$ cat config.mk
export PLATFORM = ihp-sg13g2
export DESIGN_NAME = router_ctrl_fsm
export DESIGN_NICKNAME = d
export VERILOG_FILES = /design/src/rtl/router_pkg.sv /design/src/rtl/router_rd_timeout.sv /design/src/rtl/router_ctrl_fsm.sv
export SDC_FILE = /design/constraint.sdc
export NUM_CORES = 1
export LEC_CHECK = 0
export BUFFER_PORTS_ARGS = -buffer_cell sg13g2_buf_2
export CORE_MARGIN = 25
export CORE_UTILIZATION = 59
export CTS_CLUSTER_DIAMETER = 40
export DETAILED_ROUTE_END_ITERATION = 6
export PLACE_DENSITY = 0.87
export SYNTH_ARGS = -nofsm -noshare
export SYNTH_HDL_FRONTEND = slang
export SYNTH_SLANG_ARGS = --single-unit
$ cat constraint.sdc
create_clock -name clock -period 3.3 [get_ports clock]
set_input_delay 0.165 -clock clock [delete_from_list [all_inputs] [get_ports clock]]
set_output_delay 0.165 -clock clock [all_outputs]
set_load 0.01 [all_outputs]
$ cat src/rtl/router_pkg.sv
// Shared types and constants for the 1xN router packet controller.
package router_pkg;

    // Header address field width and the reserved (never routable) code.
    localparam int ADDR_W = 2;
    localparam logic [ADDR_W-1:0] ADDR_INVALID = 2'b11;

    // Default read-timeout, in consecutive unread cycles, and the timer width it needs.
    localparam int TIMEOUT_DEFAULT = 30;
    localparam int CNT_W = $clog2(TIMEOUT_DEFAULT + 1);

    // Packet sequencing phases.
    typedef enum logic [2:0] {
        DECODE_ADDRESS     = 3'd0,
        LOAD_FIRST_DATA    = 3'd1,
        LOAD_DATA          = 3'd2,
        LOAD_PARITY        = 3'd3,
        FIFO_FULL_STATE    = 3'd4,
        LOAD_AFTER_FULL    = 3'd5,
        WAIT_TILL_EMPTY    = 3'd6,
        CHECK_PARITY_ERROR = 3'd7
    } state_e;

    // A header address is routable when it is not the reserved code and
    // names an output port that actually exists.
    function automatic logic addr_is_valid(input logic [ADDR_W-1:0] addr,
                                           input int num_ports);
        return (addr != ADDR_INVALID) && (int'(addr) < num_ports);
    endfunction

endpackage

$ cat src/rtl/router_rd_timeout.sv
// Per-port read-timeout timer. Counts consecutive cycles in which the port
// holds data that the downstream reader does not take, and emits a single
// registered flush pulse once the reader has been silent for TIMEOUT cycles.
module router_rd_timeout
    import router_pkg::*;
#(
    parameter int TIMEOUT = TIMEOUT_DEFAULT
) (
    input  logic clock,
    input  logic resetn,
    input  logic valid_out,
    input  logic read_enb,
    output logic soft_reset
);

    // Width is derived locally so an overridden TIMEOUT still fits.
    localparam int TMR_W = $clog2(TIMEOUT + 1);
    localparam logic [TMR_W-1:0] LAST = TMR_W'(TIMEOUT - 1);

    logic [TMR_W-1:0] cnt;
    logic             unread;
    logic             expire;

    // Data is waiting and nobody is reading it this cycle.
    assign unread = valid_out && !read_enb;
    // Last counted cycle reached and the reader is still absent.
    assign expire = unread && (cnt == LAST);

    // Count unread cycles; restart on any read, on empty, or after firing.
    always_ff @(posedge clock or negedge resetn) begin
        if (!resetn) begin
            cnt        <= '0;
            soft_reset <= 1'b0;
        end else begin
            soft_reset <= expire;
            if (!unread || expire) begin
                cnt <= '0;
            end else if (cnt != LAST) begin
                // Saturating increment: the counter never wraps.
                cnt <= cnt + TMR_W'(1);
            end
        end
    end

endmodule

$ cat src/rtl/router_ctrl_fsm.sv
// Packet-level controller for the 1xN router. Decodes the header address,
// sequences the byte register and output FIFOs through header, payload,
// parity and FIFO-full phases, drives source-side busy, and hosts one
// read-timeout timer per output port that flushes abandoned FIFOs.
module router_ctrl_fsm
    import router_pkg::*;
#(
    parameter int NUM_PORTS = 3,
    parameter int TIMEOUT   = TIMEOUT_DEFAULT
) (
    input  logic                 clock,
    input  logic                 resetn,
    input  logic                 pkt_valid,
    input  logic [1:0]           data_in,
    input  logic                 parity_done,
    input  logic                 low_pkt_valid,
    input  logic [NUM_PORTS-1:0] fifo_full,
    input  logic [NUM_PORTS-1:0] fifo_empty,
    input  logic [NUM_PORTS-1:0] valid_out,
    input  logic [NUM_PORTS-1:0] read_enb,
    output logic                 busy,
    output logic                 detect_add,
    output logic                 lfd_state,
    output logic                 ld_state,
    output logic                 laf_state,
    output logic                 full_state,
    output logic                 rst_int_reg,
    output logic [NUM_PORTS-1:0] write_enb,
    output logic [NUM_PORTS-1:0] soft_reset
);

    state_e            state;
    state_e            state_nxt;
    logic [ADDR_W-1:0] addr_q;
    logic [ADDR_W-1:0] addr_nxt;
    logic              we_int;

    // One independent read-timeout timer per output port.
    for (genvar p = 0; p < NUM_PORTS; p++) begin : g_tmr
        router_rd_timeout #(
            .TIMEOUT (TIMEOUT)
        ) u_tmr (
            .clock      (clock),
            .resetn     (resetn),
            .valid_out  (valid_out[p]),
            .read_enb   (read_enb[p]),
            .soft_reset (soft_reset[p])
        );
    end

    // State and latched destination register.
    always_ff @(posedge clock or negedge resetn) begin
        if (!resetn) begin
            state  <= DECODE_ADDRESS;
            addr_q <= '0;
        end else begin
            state  <= state_nxt;
            addr_q <= addr_nxt;
        end
    end

    // Next-state logic; a flush of the active destination abandons the packet.
    always_comb begin
        state_nxt = state;
        addr_nxt  = addr_q;
        case (state)
            DECODE_ADDRESS: begin
                // Packets to unroutable addresses are simply never accepted.
                if (pkt_valid && addr_is_valid(data_in, NUM_PORTS)) begin
                    addr_nxt  = data_in;
                    state_nxt = fifo_empty[data_in] ? LOAD_FIRST_DATA : WAIT_TILL_EMPTY;
                end
            end
            WAIT_TILL_EMPTY: begin
                if (fifo_empty[addr_q]) begin
                    state_nxt = LOAD_FIRST_DATA;
                end
            end
            LOAD_FIRST_DATA: begin
                state_nxt = LOAD_DATA;
            end
            LOAD_DATA: begin
                if (fifo_full[addr_q]) begin
                    state_nxt = FIFO_FULL_STATE;
                end else if (!pkt_valid) begin
                    state_nxt = LOAD_PARITY;
                end
            end
            FIFO_FULL_STATE: begin
                if (!fifo_full[addr_q]) begin
                    state_nxt = LOAD_AFTER_FULL;
                end
            end
            LOAD_AFTER_FULL: begin
                if (parity_done) begin
                    state_nxt = DECODE_ADDRESS;
                end else if (low_pkt_valid) begin
                    state_nxt = LOAD_PARITY;
                end else begin
                    state_nxt = LOAD_DATA;
                end
            end
            LOAD_PARITY: begin
                state_nxt = CHECK_PARITY_ERROR;
            end
            CHECK_PARITY_ERROR: begin
                state_nxt = fifo_full[addr_q] ? FIFO_FULL_STATE : DECODE_ADDRESS;
            end
            default: begin
                state_nxt = DECODE_ADDRESS;
            end
        endcase

        // Flushed destination FIFO: drop whatever packet was in flight.
        if ((state != DECODE_ADDRESS) && soft_reset[addr_q]) begin
            state_nxt = DECODE_ADDRESS;
        end
    end

    // Moore output decode from the registered state and destination.
    always_comb begin
        busy        = 1'b0;
        detect_add  = 1'b0;
        lfd_state   = 1'b0;
        ld_state    = 1'b0;
        laf_state   = 1'b0;
        full_state  = 1'b0;
        rst_int_reg = 1'b0;
        we_int      = 1'b0;
        write_enb   = '0;
        case (state)
            DECODE_ADDRESS:     detect_add = 1'b1;
            WAIT_TILL_EMPTY:    busy = 1'b1;
            LOAD_FIRST_DATA: begin
                lfd_state = 1'b1;
                busy      = 1'b1;
            end
            LOAD_DATA: begin
                ld_state = 1'b1;
                we_int   = 1'b1;
            end
            FIFO_FULL_STATE: begin
                full_state = 1'b1;
                busy       = 1'b1;
            end
            LOAD_AFTER_FULL: begin
                laf_state = 1'b1;
                busy      = 1'b1;
                we_int    = 1'b1;
            end
            LOAD_PARITY: begin
                busy   = 1'b1;
                we_int = 1'b1;
            end
            CHECK_PARITY_ERROR: begin
                rst_int_reg = 1'b1;
                busy        = 1'b1;
            end
            default: detect_add = 1'b1;
        endcase
        for (int i = 0; i < NUM_PORTS; i++) begin
            write_enb[i] = we_int && (addr_q == ADDR_W'(i));
        end
    end

endmodule

# Word-level counts from Yosys, hierarchy flattened
# Index checks and enable logic that the tools add are counted.
# W data, S select, Z words.
# totals
ff_bits	23
out_inout_bits	13
# op_classes
addsub	3
order_cmp	3
n_eq_ne	20
mux	33
reduce_logical	31
# op_table
operator	n
$mux W5	6
$mux W3	8
$pmux W3 S8	1
$add A5 B1 Y5 const B	3
$eq A5 B5 Y1 const B	3
$ne A5 B5 Y1 const B	3
$mux W1	13
$eq A3 B3 Y1 const B	4
$logic_and A1 B1 Y1	12
$ne A3 B3 Y1 const B	3
$bmux W1 S2	4
$eq A3 B2 Y1 const B	2
$logic_not A1 Y1	6
$lt A2 B3 Y1 const B	2
$reduce_bool A2 Y1	3
$reduce_or A6 Y1	1
$ne A4 B4 Y1 const B	1
$reduce_and A4 Y1	1
$eq A3 B1 Y1 const B	1
$logic_not A3 Y1	1
$logic_or A1 B1 Y1	3
$reduce_bool A3 Y1	1
$reduce_or A3 Y1	1
$eq A2 B1 Y1 const B	1
6 further kinds	6

# Depth between registers and ports, before layout
# Gate-level depths: netlist of the first run.
# depth
word_depth	6
depth_mapped	7
depth_no_buf	6

# Hierarchy
# Synthesis of the first run repeated with hierarchy kept, for this count alone.
# unflattened
hier_cells	159
area_unflattened_um2	2520.1
# modules_own_cells
mod	instances	cells_each	area_each_um2	seq_area_each_um2
router_rd_timeout	3	29	524.4	293.9
router_ctrl_fsm	1	72	947.0	244.9

# Worst setup path before layout of the first run
# No wires, ideal clock.
# synth_path
path_kind	register to register
startpoint	reg addr_q[0]
endpoint	reg state[0]
setup_time_ns	0.135
arrival_time_ns	0.902
t_required_ns	3.165
slack_ns	2.264
stages_incl_launch_ff	7
n_path_buf	1
cell_sequence	dfrbpq_1 buf_16 mux2_1 a22oi_1 or2_1 a21oi_2 nor4_2
# synth_between
elab_chain_cells	5
# synth_rtl
element	line	rtl
from (decl)	router_ctrl_fsm.sv:34	logic [ADDR_W-1:0] addr_q;
from (signal assigned)	router_ctrl_fsm.sv:58	addr_q <= addr_nxt;
$bmux W1 S2 (on tied branches)	router_ctrl_fsm.sv:83, router_ctrl_fsm.sv:90, router_ctrl_fsm.sv:115	
$mux W1 (on tied branches)	router_ctrl_fsm.sv:83, router_ctrl_fsm.sv:90, router_ctrl_fsm.sv:115	
$mux W3 / $logic_and A1 B1 Y1 (equally long branches)	router_ctrl_fsm.sv:83, router_ctrl_fsm.sv:115	
$pmux W3 S8 (tied with other cells)	router_ctrl_fsm.sv:66	case (state)
$mux W3 / $reduce_and A4 Y1 (equally long branches)	n/a	
to (signal assigned)	router_ctrl_fsm.sv:57	state <= state_nxt;
to (decl)	router_ctrl_fsm.sv:32	state_e state;
# Several ways; a longest one is shown, not always the timed one. The select of a mux whose other input is x is not followed.
# A chain may end at the register's enable or synchronous reset.

# Worst setup path after layout of the first run
# layout_path
startpoint	reg state[1]
endpoint	out write_enb[0]
# layout_between
elab_chain_cells	4
# layout_rtl
element	line	rtl
$eq A3 B3 Y1 / $eq A3 B2 Y1 (equally long branches)	router_ctrl_fsm.sv:131	case (state)
$reduce_or A3 Y1 (no line) (*)	n/a	
$mux W1 (*)	router_ctrl_fsm.sv:131	
$logic_and A1 B1 Y1 (*)	router_ctrl_fsm.sv:162	write_enb[i] = we_int && (addr_q == ADDR_W'(i));
to (decl)	router_ctrl_fsm.sv:28	output logic [NUM_PORTS-1:0] write_enb,
# Every way passes the cells marked *; elsewhere a longest branch is shown, timed or not.

==> results of run 1 <==
-- worst max-delay path, cell delays in order (launching register included) --
cell and delay (ns):
dfrbpq_1 0.21, buf_1 0.13, nor2b_1 0.09, and2_1 0.12, nor2_1 0.07, nor3_1 0.13
buf_2 0.13
-- final cells by class --
| type | count | area [µm²] | area share [%] |
|---|---|---|---|
| multi-input combinational | 129 | 1240 | 44.2 |
| sequential | 23 | 1130 | 40.4 |
| timing repair buffer | 37 | 325 | 11.6 |
| inverter | 10 | 54.4 | 1.95 |
| clock buffer | 5 | 45.4 | 1.62 |
| clock inverter | 1 | 5.44 | 0.195 |
-- path summary, 6_finish.rpt --
check,startpoint,cells after the start,slack [ns],to
max in group asynchronous,resetn,3,2.66,g_tmr[0].u_tmr.cnt[2]
min reg2reg,g_tmr[1].u_tmr.cnt[0],1,0.31,g_tmr[1].u_tmr.cnt[0]
max reg2reg,addr_q[0],5,2.12,state[0]
max,state[1],6,2.05,write_enb[0]
min,resetn,1,0.15,g_tmr[1].u_tmr.cnt[4]
min in group clock,valid_out[1],3,0.18,g_tmr[1].u_tmr.cnt[3]
-- cells in the mapped netlist, drive strengths merged (5+ instances only) --
library cell  instances
nor2b                12
dfrbpq               23
o21ai                 9
inv                  10
a22oi                 8
a21oi                10
buf                   7
and2                  8
nor3                  5
nor2                 26
nand2                14
nand2b                8
-- metal layers --
layer   GRT usage (%)  wire length, µm
Metal2           13.0             2400
Metal3           8.61             2210
Metal4         0.0735              163
Metal5              0                0
-- through the flow --
| step | hold WS [ns] | cells | instance area, µm² | utilization, % |
|---|---|---|---|---|
| after floorplan | 0.262 | 169 | 2510 | - |
| final | 0.155 | 205 | 2790 | 71.8 |
| after global routing | 0.128 | 205 | 2790 | 71.8 |
| after global placement | 0.285 | 199 | 2740 | 70.5 |
| after detailed placement | 0.288 | 199 | 2740 | 70.5 |
| after CTS | 0.150 | 205 | 2790 | 71.8 |
-- cells in the final DEF (no fill, tap or decap), types with 3 or more instances in the layout --
master,n
a21oi_1,9
nor2_1,26
a22oi_1,8
nand2b_1,8
buf_1,6
dfrbpq_1,23
nand3_1,4
nor3_1,5
and2_1,8
o21ai_1,9
buf_2,36
nand2_1,14
nand3b_1,4
or2_1,3
inv_1,11
a221oi_1,3
nor2b_1,12
-- kinds of logic (layout without fill, tap and decap cells) --
family,Yosys count,in the layout,share of synthesized area [%]
AND/OR/NAND/NOR,91,91,31.8
AO/OA/AOI/OAI,32,32,13.3
flip-flops,23,23,45.0
buffers and inverters,17,53,5.72
multiplexers,4,4,3.04
XOR/XNOR,2,2,1.16
-- where the power goes --
| group | switching, µW | internal (µW) |
|---|---|---|
| clock network | 58.7 | 31.3 |
| logic | 154 | 125 |
| registers | 28.4 | 422 |
-- registers in the layout (all words and copies together) (netlist names) --
register and cells:
addr_q 2, state 3, g_tmr.u_tmr.soft_reset 3, g_tmr.u_tmr.cnt 15
==> metrics.json, run 1 <==
{
  "critical_path": {
    "worst-path-max-fanout": 7,
    "timing_worst_setup_path_type": "reg -> out",
    "timing.critical_path.from_type": "flip-flop",
    "cp_data_arrival_time_ns": 1.08,
    "cp-end-kind": "primary output",
    "cp_data_required_time_ns": 3.13
  },
  "grt": {
    "grt_pass1_wl_mm": 7.58,
    "grt_pass1_vias": 1273,
    "track_usage_pct": 5.29,
    "grt_antenna_before_repair": 0,
    "overflow_left_after_global_routing": 0,
    "pin_count_of_the_biggest_net_entering_global_routing": 9
  },
  "timing": {
    "number_of_max_fanout_violations_in_the_final_report": 0,
    "final.setup.worst_slack_ns": 2.05,
    "timing.final.crit_period_ns": 1.25,
    "maxSlewViolCount": 0,
    "rsz0062_at_grt": "no",
    "max_freq_mhz": 801,
    "min_period_over_period_pct": 37.8,
    "max-slew-margin-rel_pct": 89.3,
    "fin_tns_setup_ns": 0,
    "skew_ns": 0.00560,
    "final_number_of_hold_violating_endpoints": 0,
    "number_of_failing_setup_endpoints_in_the_final_timing_report": 0,
    "tightestPinTransition_ns": 0.268
  },
  "pwr": {
    "vdd_ir_drop_max_mv": 1.34,
    "total_power_uw": 819,
    "cellPowerDensity_nw_per_um2": 293,
    "static-leakage-power_uw": 0.0870
  },
  "clocking": {
    "cts_tree": "built",
    "cts-resized-gates": 0,
    "cts_num_sinks": 23,
    "clock-root-buffer": "buf_2",
    "clk_pin_slew_worst_paths_ns": 0.07,
    "tritoncts.num_buffers": 5,
    "holdBufCountCts": 0,
    "worstSkewPairLatency_ns": 0.20,
    "cts_setup_buffers": 0,
    "cts.htree.levels": 2,
    "ctsLongestPathBuffers": 2
  },
  "synth": {
    "syn_inst": 169,
    "synth_cell_types": 28,
    "syn-cell-area_um2": 2510,
    "ys.flop_type": "dfrbpq_1",
    "synth-seq-area-share_pct": 45.0,
    "synth.area.top_cells": "dfrbpq_1, nor2_1, nor2b_1",
    "synth_top_cell_area_share_pct": 45.0,
    "mappedNetlistNets": 188,
    "synth.ff_latch_count": 23,
    "ys_warn_count": 1,
    "leading_area_contributor_after_synthesis": "dfrbpq_1",
    "synth.avg_cell_area_um2": 14.8
  },
  "status": {
    "status": "complete, no violations"
  },
  "die": {
    "area_of_the_die_um2": 13300,
    "fp.coreArea_um2": 3890,
    "floorplan.tapcells": 0,
    "initial_utilization_pct": 64.4,
    "core.rowCount": 16,
    "io_pins": 32,
    "fp.dieW_um": 115,
    "die_h_um": 115
  },
  "placement": {
    "io_buffers": 31,
    "detailed_place_hpwl_mm": 3.83,
    "gp_routability_congestion": 0.557,
    "pre_cts_slack_ns": 2.16
  },
  "cells_and_area": {
    "post_route_cells_drive_above_1_share_pct": 19.5,
    "area_growth_pct": 11.4,
    "layout.nets": 225,
    "n_antenna_cell": 0,
    "nFillCells": 166
  },
  "detailed_routing": {
    "drt_iter0_markers": 75,
    "vias_per_cell": 6.21,
    "drcViolationCount": 0,
    "drt_wl_total_mm": 4.77,
    "dr_vias": 1274,
    "detail_route.wl_per_cell_um": 23.3,
    "antenna_violating_nets_post_route": 0,
    "dr.pass1.iters": 4
  },
  "run": {
    "drv_cap": 0
  },
  "worst_hold_path": {
    "worstHoldPathType": "in -> async"
  }
}
Note: power is estimated with default switching activity, not from simulation.
==> inputs of run 2 (changes only) <==
- CORE_UTILIZATION: 59 -> 50
- PLACE_DENSITY: 0.87 -> 0.79
- clock period: 3.3 -> 1.08 ns (I/O delays scaled with it)
==> run 2 against run 1 <==
Net effect: critical endpoint is now state[2]; largest power group unchanged; final cell count rose by 5.4%; utilization fell by 9.9 points; non-clock buffer count rose by 11; global-route usage fell by 0.43 points; critical path type is now reg -> reg.
==> metrics.json, run 2 (synthesized netlist as in run 1, its figures left out) <==
{
  "pwr": {
    "total_power": {"value": 2750, "unit": "µW", "change": "+240%"},
    "vdd_ir_drop_max": {"value": 7.44, "unit": "mV", "change": "+450%"},
    "cellPowerDensity": {"value": 932, "unit": "nW/µm²", "change": "+220%"},
    "static-leakage-power": {"value": 0.128, "unit": "µW", "change": "+47%"}
  },
  "detailed_routing": {
    "vias_per_cell": {"value": 6.20, "change": "-0.18%"},
    "drcViolationCount": {"value": 0, "change": "unchanged"},
    "wl_metal4": {"value": 193, "unit": "µm", "change": "+18%"},
    "drt_iter0_markers": {"value": 124, "change": "+65%"},
    "drt_wl_total": {"value": 5.06, "unit": "mm", "change": "+6.1%"},
    "drt-metal2-wl": {"value": 2.58, "unit": "mm", "change": "+7.8%"},
    "routed-wl-metal3": {"value": 2.28, "unit": "mm", "change": "+3.4%"},
    "antenna_violating_nets_post_route": {"value": 0, "change": "unchanged"},
    "detail_route.wl_per_cell": {"value": 23.4, "unit": "µm", "change": "+0.72%"},
    "dr.pass1.iters": {"value": 4, "change": "unchanged"},
    "dr_vias": {"value": 1340, "change": "+5.2%"}
  },
  "timing": {
    "tightestPinTransition": {"value": 0.219, "unit": "ns", "change": "-0.0482 ns"},
    "max-slew-margin-rel": {"value": 91.2, "unit": "%", "change": "+1.9 points"},
    "number_of_max_fanout_violations_in_the_final_report": {"value": 0, "change": "unchanged"},
    "min_period_over_period_pct": 93.9,
    "number_of_failing_setup_endpoints_in_the_final_timing_report": {"value": 0, "change": "unchanged"},
    "final_number_of_hold_violating_endpoints": {"value": 0, "change": "unchanged"},
    "skew": {"value": 0.00114, "unit": "ns", "change": "-0.00446 ns"},
    "maxSlewViolCount": {"value": 0, "change": "unchanged"},
    "rsz0062_at_grt": "yes",
    "timing.final.crit_period_ns": 1.01,
    "max_freq_mhz": 986
  },
  "critical_path": {
    "cp_data_arrival_time": {"value": 1.07, "unit": "ns", "change": "about the same"},
    "cp-end-kind": "flip-flop",
    "cp_data_required_time": {"value": 1.13, "unit": "ns", "change": "-2.00 ns"},
    "worst-path-max-fanout": {"value": 6, "change": "-1"},
    "timing_worst_setup_path_type": "reg -> reg",
    "crit_path_start": "addr_q[0]",
    "rr_worst_depth": {"value": 5, "change": "unchanged"},
    "timing.critical_path.from_type": "flip-flop",
    "reg2reg_from": "addr_q[0]"
  },
  "clocking": {
    "cts_num_sinks": {"value": 23, "change": "unchanged"},
    "holdBufCountCts": {"value": 0, "change": "unchanged"},
    "tritoncts.num_buffers": {"value": 5, "change": "unchanged"},
    "cts.htree.levels": {"value": 2, "change": "unchanged"},
    "clk_pin_slew_worst_paths": {"value": 0.04, "unit": "ns", "change": "-0.03 ns"},
    "worstSkewPairLatency": {"value": 0.19, "unit": "ns", "change": "about the same"},
    "clock-root-buffer": "buf_4",
    "cts_tree": "built",
    "ctsLongestPathBuffers": {"value": 2, "change": "unchanged"}
  },
  "cells_and_area": {
    "registers.top_by_ff_count": "g_tmr.u_tmr.cnt",
    "biggestRegsByFlops": "g_tmr.u_tmr.cnt: 15 flops, g_tmr.u_tmr.soft_reset: 3 flops, state: 3 flops",
    "most-common-layout-cells": "buf_2, nor2_1, dfrbpq_1",
    "most_frequent_standard_cell_in_the_layout_excluding_fill_and_tap_cells": "buf_2",
    "area_growth_pct": 17.7,
    "post_route_cells_drive_above_1_share": {"value": 25.0, "unit": "%", "change": "+5.5 points"},
    "fin_cells": {"value": 216, "change": "+5.4%"},
    "nFillCells": {"value": 258, "change": "+55%"},
    "largest_register_ff_count": {"value": 15, "change": "unchanged"},
    "layout.nets": {"value": 236, "change": "+4.9%"},
    "n_antenna_cell": {"value": 0, "change": "unchanged"}
  },
  "grt": {
    "grt_pass1_vias": {"value": 1381, "change": "+8.5%"},
    "overflow_left_after_global_routing": {"value": 0, "change": "unchanged"},
    "pin_count_of_the_biggest_net_entering_global_routing": {"value": 9, "change": "unchanged"},
    "track_usage": {"value": 4.86, "unit": "%", "change": "-0.43 points"},
    "grt_antenna_before_repair": {"value": 0, "change": "unchanged"},
    "grt_pass1_wl": {"value": 7.93, "unit": "mm", "change": "+4.6%"}
  },
  "placement": {
    "gp_routability_congestion": {"value": 0.574, "change": "+3.0%"},
    "io_buffers": {"value": 31, "change": "unchanged"},
    "numPlacedInstances": {"value": 207, "change": "+4.0%"},
    "detailed_place_hpwl": {"value": 3.96, "unit": "mm", "change": "+3.3%"}
  },
  "die": {
    "fp.coreArea": {"value": 4770, "unit": "µm²", "change": "+23%"},
    "floorplan.tapcells": {"value": 0, "change": "unchanged"},
    "area_of_the_die": {"value": 14600, "unit": "µm²", "change": "+10%"},
    "die_h": {"value": 121, "unit": "µm", "change": "+4.9%"},
    "io_pins": {"value": 32, "change": "unchanged"},
    "core.rowCount": {"value": 18, "change": "+2"},
    "initial_utilization": {"value": 52.5, "unit": "%", "change": "-12 points"},
    "fp.dieW": {"value": 121, "unit": "µm", "change": "+4.9%"}
  },
  "worst_hold_path": {
    "worstHoldPathType": "in -> async"
  },
  "run": {
    "drv_cap": {"value": 0, "change": "unchanged"}
  },
  "status": {
    "status": "complete, no violations"
  }
}
run 2: worst max-delay path, cell delays in order, from the launching register on:
cell	delay (ns)
dfrbpq_2	0.23
buf_1	0.11
mux2_2	0.18
a22oi_1	0.12
a21oi_1	0.10
a221oi_1	0.13
run 2: cell type report:
cell class                 instances  area, µm²  area share, %
clock inverter                     1       5.44          0.185
sequential                        23       1130           38.4
multi-input combinational        129       1270           43.2
clock buffer                       5       72.6           2.46
timing repair buffer              48        410           13.9
inverter                          10       56.2           1.91
run 2: stage by stage:
stage | hold slack [ns] | setup TNS [ns] | instance area, µm² | worst slack, ns | utilization (%)
3_3_place_gp | 0.273 | 0 | 2800 | 0.0678 | 58.7
3_5_place_dp | 0.286 | 0 | 2800 | 0.0000681 | 58.7
4_1_cts | 0.0789 | 0 | 2880 | 0.00795 | 60.5
6_report | 0.0884 | 0 | 2950 | 0.0654 | 61.9
5_1_grt | 0.0809 | -0.0584 | 2950 | -0.0234 | 61.9
2_1_floorplan | 0.151 | 0 | 2510 | 0.0435 | -
run 2: path summary, 6_finish.rpt:
kind | to | slack [ns]
setup / recovery | state[2] | 0.07
hold / removal | g_tmr[0].u_tmr.cnt[2] | 0.09
setup reg to reg | state[2] | 0.07
hold reg to reg | g_tmr[1].u_tmr.cnt[0] | 0.30
max in group asynchronous | state[0] | 0.70
min in group clock | g_tmr[1].u_tmr.cnt[0] | 0.09
run 2: report_power, final:
group	internal (µW)	total, µW	switching (µW)
registers	1310	1410	98.8
clock network	173	348	175
logic	461	993	532
total	1940	2750	805
run 2: metal layers:
layer / part of all wire, % / track usage [%] / vias up
Metal3: 45 / 7.99 / 52
Metal5: 0 / 0 / -
Metal4: 3.8 / 0.0986 / 0
Metal1: - / - / 687
Metal2: 51 / 11.8 / 601
run 2: timing repair:
item	4_1_cts	5_1_grt
pin swaps	0	4
setup buffers	0	3
cloned	0	0
endpoints found under the setup margin	4	6
resized for setup	3	11
==> inputs of run 3 (changes only) <==
- CORE_ASPECT_RATIO: not set -> 0.6
- CORE_UTILIZATION: 50 -> 23
- MAX_ROUTING_LAYER: not set -> Metal4
- PLACE_DENSITY: 0.79 -> 0.42
==> run 3 against run 2 <==
Net effect: count of clock-buffer cells in the layout did not move; clock skew up 0.0034 ns; setup slack worse by 0.0023 ns; final cell count rose by 0.46%; largest power group unchanged.
==> metrics.json, run 3 (synthesized netlist as in run 1, its figures left out) <==
{
  "clocking": {
    "tritoncts.num_buffers": {"value": 5, "change": "unchanged"},
    "clk_pin_slew_worst_paths": {"value": 0.05, "unit": "ns", "change": "about the same"},
    "holdBufCountCts": {"value": 0, "change": "unchanged"},
    "cts_tree": "built",
    "cts.htree.levels": {"value": 2, "change": "unchanged"},
    "ctsLongestPathBuffers": {"value": 2, "change": "unchanged"},
    "clock-root-buffer": "buf_4",
    "cts_num_sinks": {"value": 23, "change": "unchanged"},
    "worstSkewPairLatency": {"value": 0.19, "unit": "ns", "change": "about the same"}
  },
  "die": {
    "floorplan.tapcells": {"value": 0, "change": "unchanged"},
    "io_pins": {"value": 32, "change": "unchanged"},
    "initial_utilization": {"value": 23.6, "unit": "%", "change": "-29 points"},
    "core.rowCount": {"value": 21, "change": "+3"},
    "area_of_the_die": {"value": 24200, "unit": "µm²", "change": "+66%"},
    "fp.dieW": {"value": 185, "unit": "µm", "change": "+53%"},
    "die_h": {"value": 131, "unit": "µm", "change": "+8.3%"},
    "fp.coreArea": {"value": 10600, "unit": "µm²", "change": "+120%"}
  },
  "grt": {
    "grt_pass1_vias": {"value": 1353, "change": "-2.0%"},
    "pin_count_of_the_biggest_net_entering_global_routing": {"value": 9, "change": "unchanged"},
    "track_usage": {"value": 4.20, "unit": "%", "change": "-0.66 points"},
    "overflow_left_after_global_routing": {"value": 0, "change": "unchanged"},
    "grt_antenna_before_repair": {"value": 0, "change": "unchanged"},
    "grt_pass1_wl": {"value": 8.22, "unit": "mm", "change": "+3.7%"}
  },
  "placement": {
    "detailed_place_hpwl": {"value": 4.34, "unit": "mm", "change": "+9.7%"},
    "gp_routability_congestion": {"value": 0.607, "change": "+5.7%"},
    "postPlaceCellArea": {"value": 2810, "unit": "µm²", "change": "+0.32%"},
    "pre_cts_slack": {"value": 0.0358, "unit": "ns", "change": "+0.0358 ns"},
    "io_buffers": {"value": 31, "change": "unchanged"}
  },
  "cells_and_area": {
    "area_growth_pct": 18.0,
    "most-common-layout-cells": "buf_2, nor2_1, dfrbpq_1",
    "final_design_area_no_fill": {"value": 2960, "unit": "µm²", "change": "+0.18%"},
    "post_route_cells_drive_above_1_share": {"value": 24.0, "unit": "%", "change": "-1.0 points"},
    "largest_register_ff_count": {"value": 15, "change": "unchanged"},
    "layout.nets": {"value": 237, "change": "+0.42%"},
    "nFillCells": {"value": 747, "change": "+190%"},
    "n_antenna_cell": {"value": 0, "change": "unchanged"},
    "biggestRegsByFlops": "g_tmr.u_tmr.cnt: 15 flops, g_tmr.u_tmr.soft_reset: 3 flops, state: 3 flops",
    "registers.top_by_ff_count": "g_tmr.u_tmr.cnt",
    "seq_area": {"value": 1130, "unit": "µm²", "change": "+0.16%"},
    "multi_input_combinational_cell_area": {"value": 1260, "unit": "µm²", "change": "-1.4%"},
    "most_frequent_standard_cell_in_the_layout_excluding_fill_and_tap_cells": "buf_2"
  },
  "critical_path": {
    "worst-path-max-fanout": {"value": 6, "change": "unchanged"},
    "cp_data_arrival_time": {"value": 1.07, "unit": "ns", "change": "about the same"},
    "timing_worst_setup_path_type": "reg -> reg",
    "critical_path_buf_inv_count": {"value": 2, "change": "+1"},
    "timing.critical_path.from_type": "flip-flop",
    "worst_path_largest_cell_delay": {"value": 0.23, "unit": "ns", "change": "about the same"},
    "worstSetupEndpoint": "state[2]",
    "crit_family": "compound AO/OA/AOI/OAI gates",
    "cp-end-kind": "flip-flop",
    "timing.reg2reg.setup_slack": {"value": 0.06, "unit": "ns", "change": "about the same"},
    "timing.rr.end": "state[2]",
    "crit_path_start": "addr_q[0]",
    "cp_data_required_time": {"value": 1.14, "unit": "ns", "change": "about the same"},
    "slowest_stage": "dfrbpq_2",
    "timing.critical_path.cells": "buf_1, nor2b_2, buf_1, a22oi_1, nand2b_1, nand3_1, a221oi_1",
    "critical_path_depth": {"value": 7, "change": "+2"},
    "worst_path_most_repeated_cell": "buf_1",
    "rr_worst_depth": {"value": 7, "change": "+2"},
    "reg2reg_from": "addr_q[0]"
  },
  "detailed_routing": {
    "antenna_violating_nets_post_route": {"value": 0, "change": "unchanged"},
    "dr_vias": {"value": 1238, "change": "-7.6%"},
    "dr.pass1.iters": {"value": 4, "change": "unchanged"},
    "detail_route.wl_per_cell": {"value": 24.5, "unit": "µm", "change": "+4.7%"},
    "vias_per_cell": {"value": 5.71, "change": "-8.0%"},
    "drt_wl_total": {"value": 5.32, "unit": "mm", "change": "+5.2%"},
    "drt_iter0_markers": {"value": 57, "change": "-54%"},
    "drcViolationCount": {"value": 0, "change": "unchanged"}
  },
  "pwr": {
    "total_power": {"value": 2800, "unit": "µW", "change": "+1.6%"},
    "cellPowerDensity": {"value": 946, "unit": "nW/µm²", "change": "+1.5%"},
    "vdd_ir_drop_max": {"value": 5.63, "unit": "mV", "change": "-24%"},
    "static-leakage-power": {"value": 0.487, "unit": "µW", "change": "+280%"}
  },
  "timing": {
    "max_freq": {"value": 983, "unit": "MHz", "change": "-0.23%"},
    "fin_tns_setup": {"value": 0, "unit": "ns", "change": "unchanged"},
    "timing.final.crit_period": {"value": 1.02, "unit": "ns", "change": "+0.00230 ns"},
    "number_of_max_fanout_violations_in_the_final_report": {"value": 0, "change": "unchanged"},
    "final.setup.worst_slack": {"value": 0.0631, "unit": "ns", "change": "-0.00230 ns"},
    "number_of_failing_setup_endpoints_in_the_final_timing_report": {"value": 0, "change": "unchanged"},
    "tightestPinTransition": {"value": 0.200, "unit": "ns", "change": "-0.0199 ns"},
    "maxSlewViolCount": {"value": 0, "change": "unchanged"},
    "max-slew-margin-rel": {"value": 92.0, "unit": "%", "change": "+0.79 points"},
    "final_number_of_hold_violating_endpoints": {"value": 0, "change": "unchanged"},
    "skew": {"value": 0.00450, "unit": "ns", "change": "+0.00336 ns"},
    "min_period_over_period": {"value": 94.2, "unit": "%", "change": "+0.21 points"}
  },
  "run": {
    "drv_cap": {"value": 0, "change": "unchanged"}
  },
  "status": {
    "status": "complete, no violations"
  },
  "worst_hold_path": {
    "worstHoldPathType": "in -> async"
  }
}
## run 3: cell types whose count changed in the layout (fill, tap and decap cells not counted), sizes merged
cell / previous run / this run
buf: 53 / 54
## run 3: final cells by class
class | instances | area share, %
multi-input cells | 129 | 42.5
inverters | 10 | 1.90
repair buffers | 49 | 14.6
clock buffers | 5 | 2.46
flip-flops and latches | 23 | 38.4
clock inverters | 1 | 0.184
## run 3: repair_timing
item,CTS,global route
setup buffers,0,3
gates resized for setup,1,10
endpoints found under the setup margin,3,6
## run 3: layer usage
layer	wire length [µm]	up-vias	GRT usage [%]
Metal3	2790	4	6.06
Metal1	-	685	-
Metal4	29	0	0
Metal2	2510	549	6.04
Metal5	0	-	-
## run 3: report_power, final
group,switching [µW],internal [µW]
clock network,197,174
registers,76.0,1310
logic,547,488
## run 3: worst min-delay path by stage
stage                       from                     to  slack (ns)  depth (start not counted)
after floorplan           resetn              addr_q[0]        0.15                          0
after global routing      resetn  g_tmr[0].u_tmr.cnt[0]        0.09                          1
after detailed placement  resetn  g_tmr[0].u_tmr.cnt[0]        0.29                          1
after CTS                 resetn  g_tmr[0].u_tmr.cnt[0]        0.09                          1
after global placement    resetn  g_tmr[0].u_tmr.cnt[0]        0.29                          1
final                     resetn  g_tmr[0].u_tmr.cnt[0]        0.09                          1
## run 3: stage by stage
stage | util (%) | hold WS [ns] | cells
after floorplan | - | 0.151 | 169
after global placement | 26.4 | 0.292 | 208
after detailed placement | 26.4 | 0.289 | 208
after CTS | 27.2 | 0.0896 | 214
after global routing | 27.8 | 0.0893 | 217
final | 27.8 | 0.0861 | 217
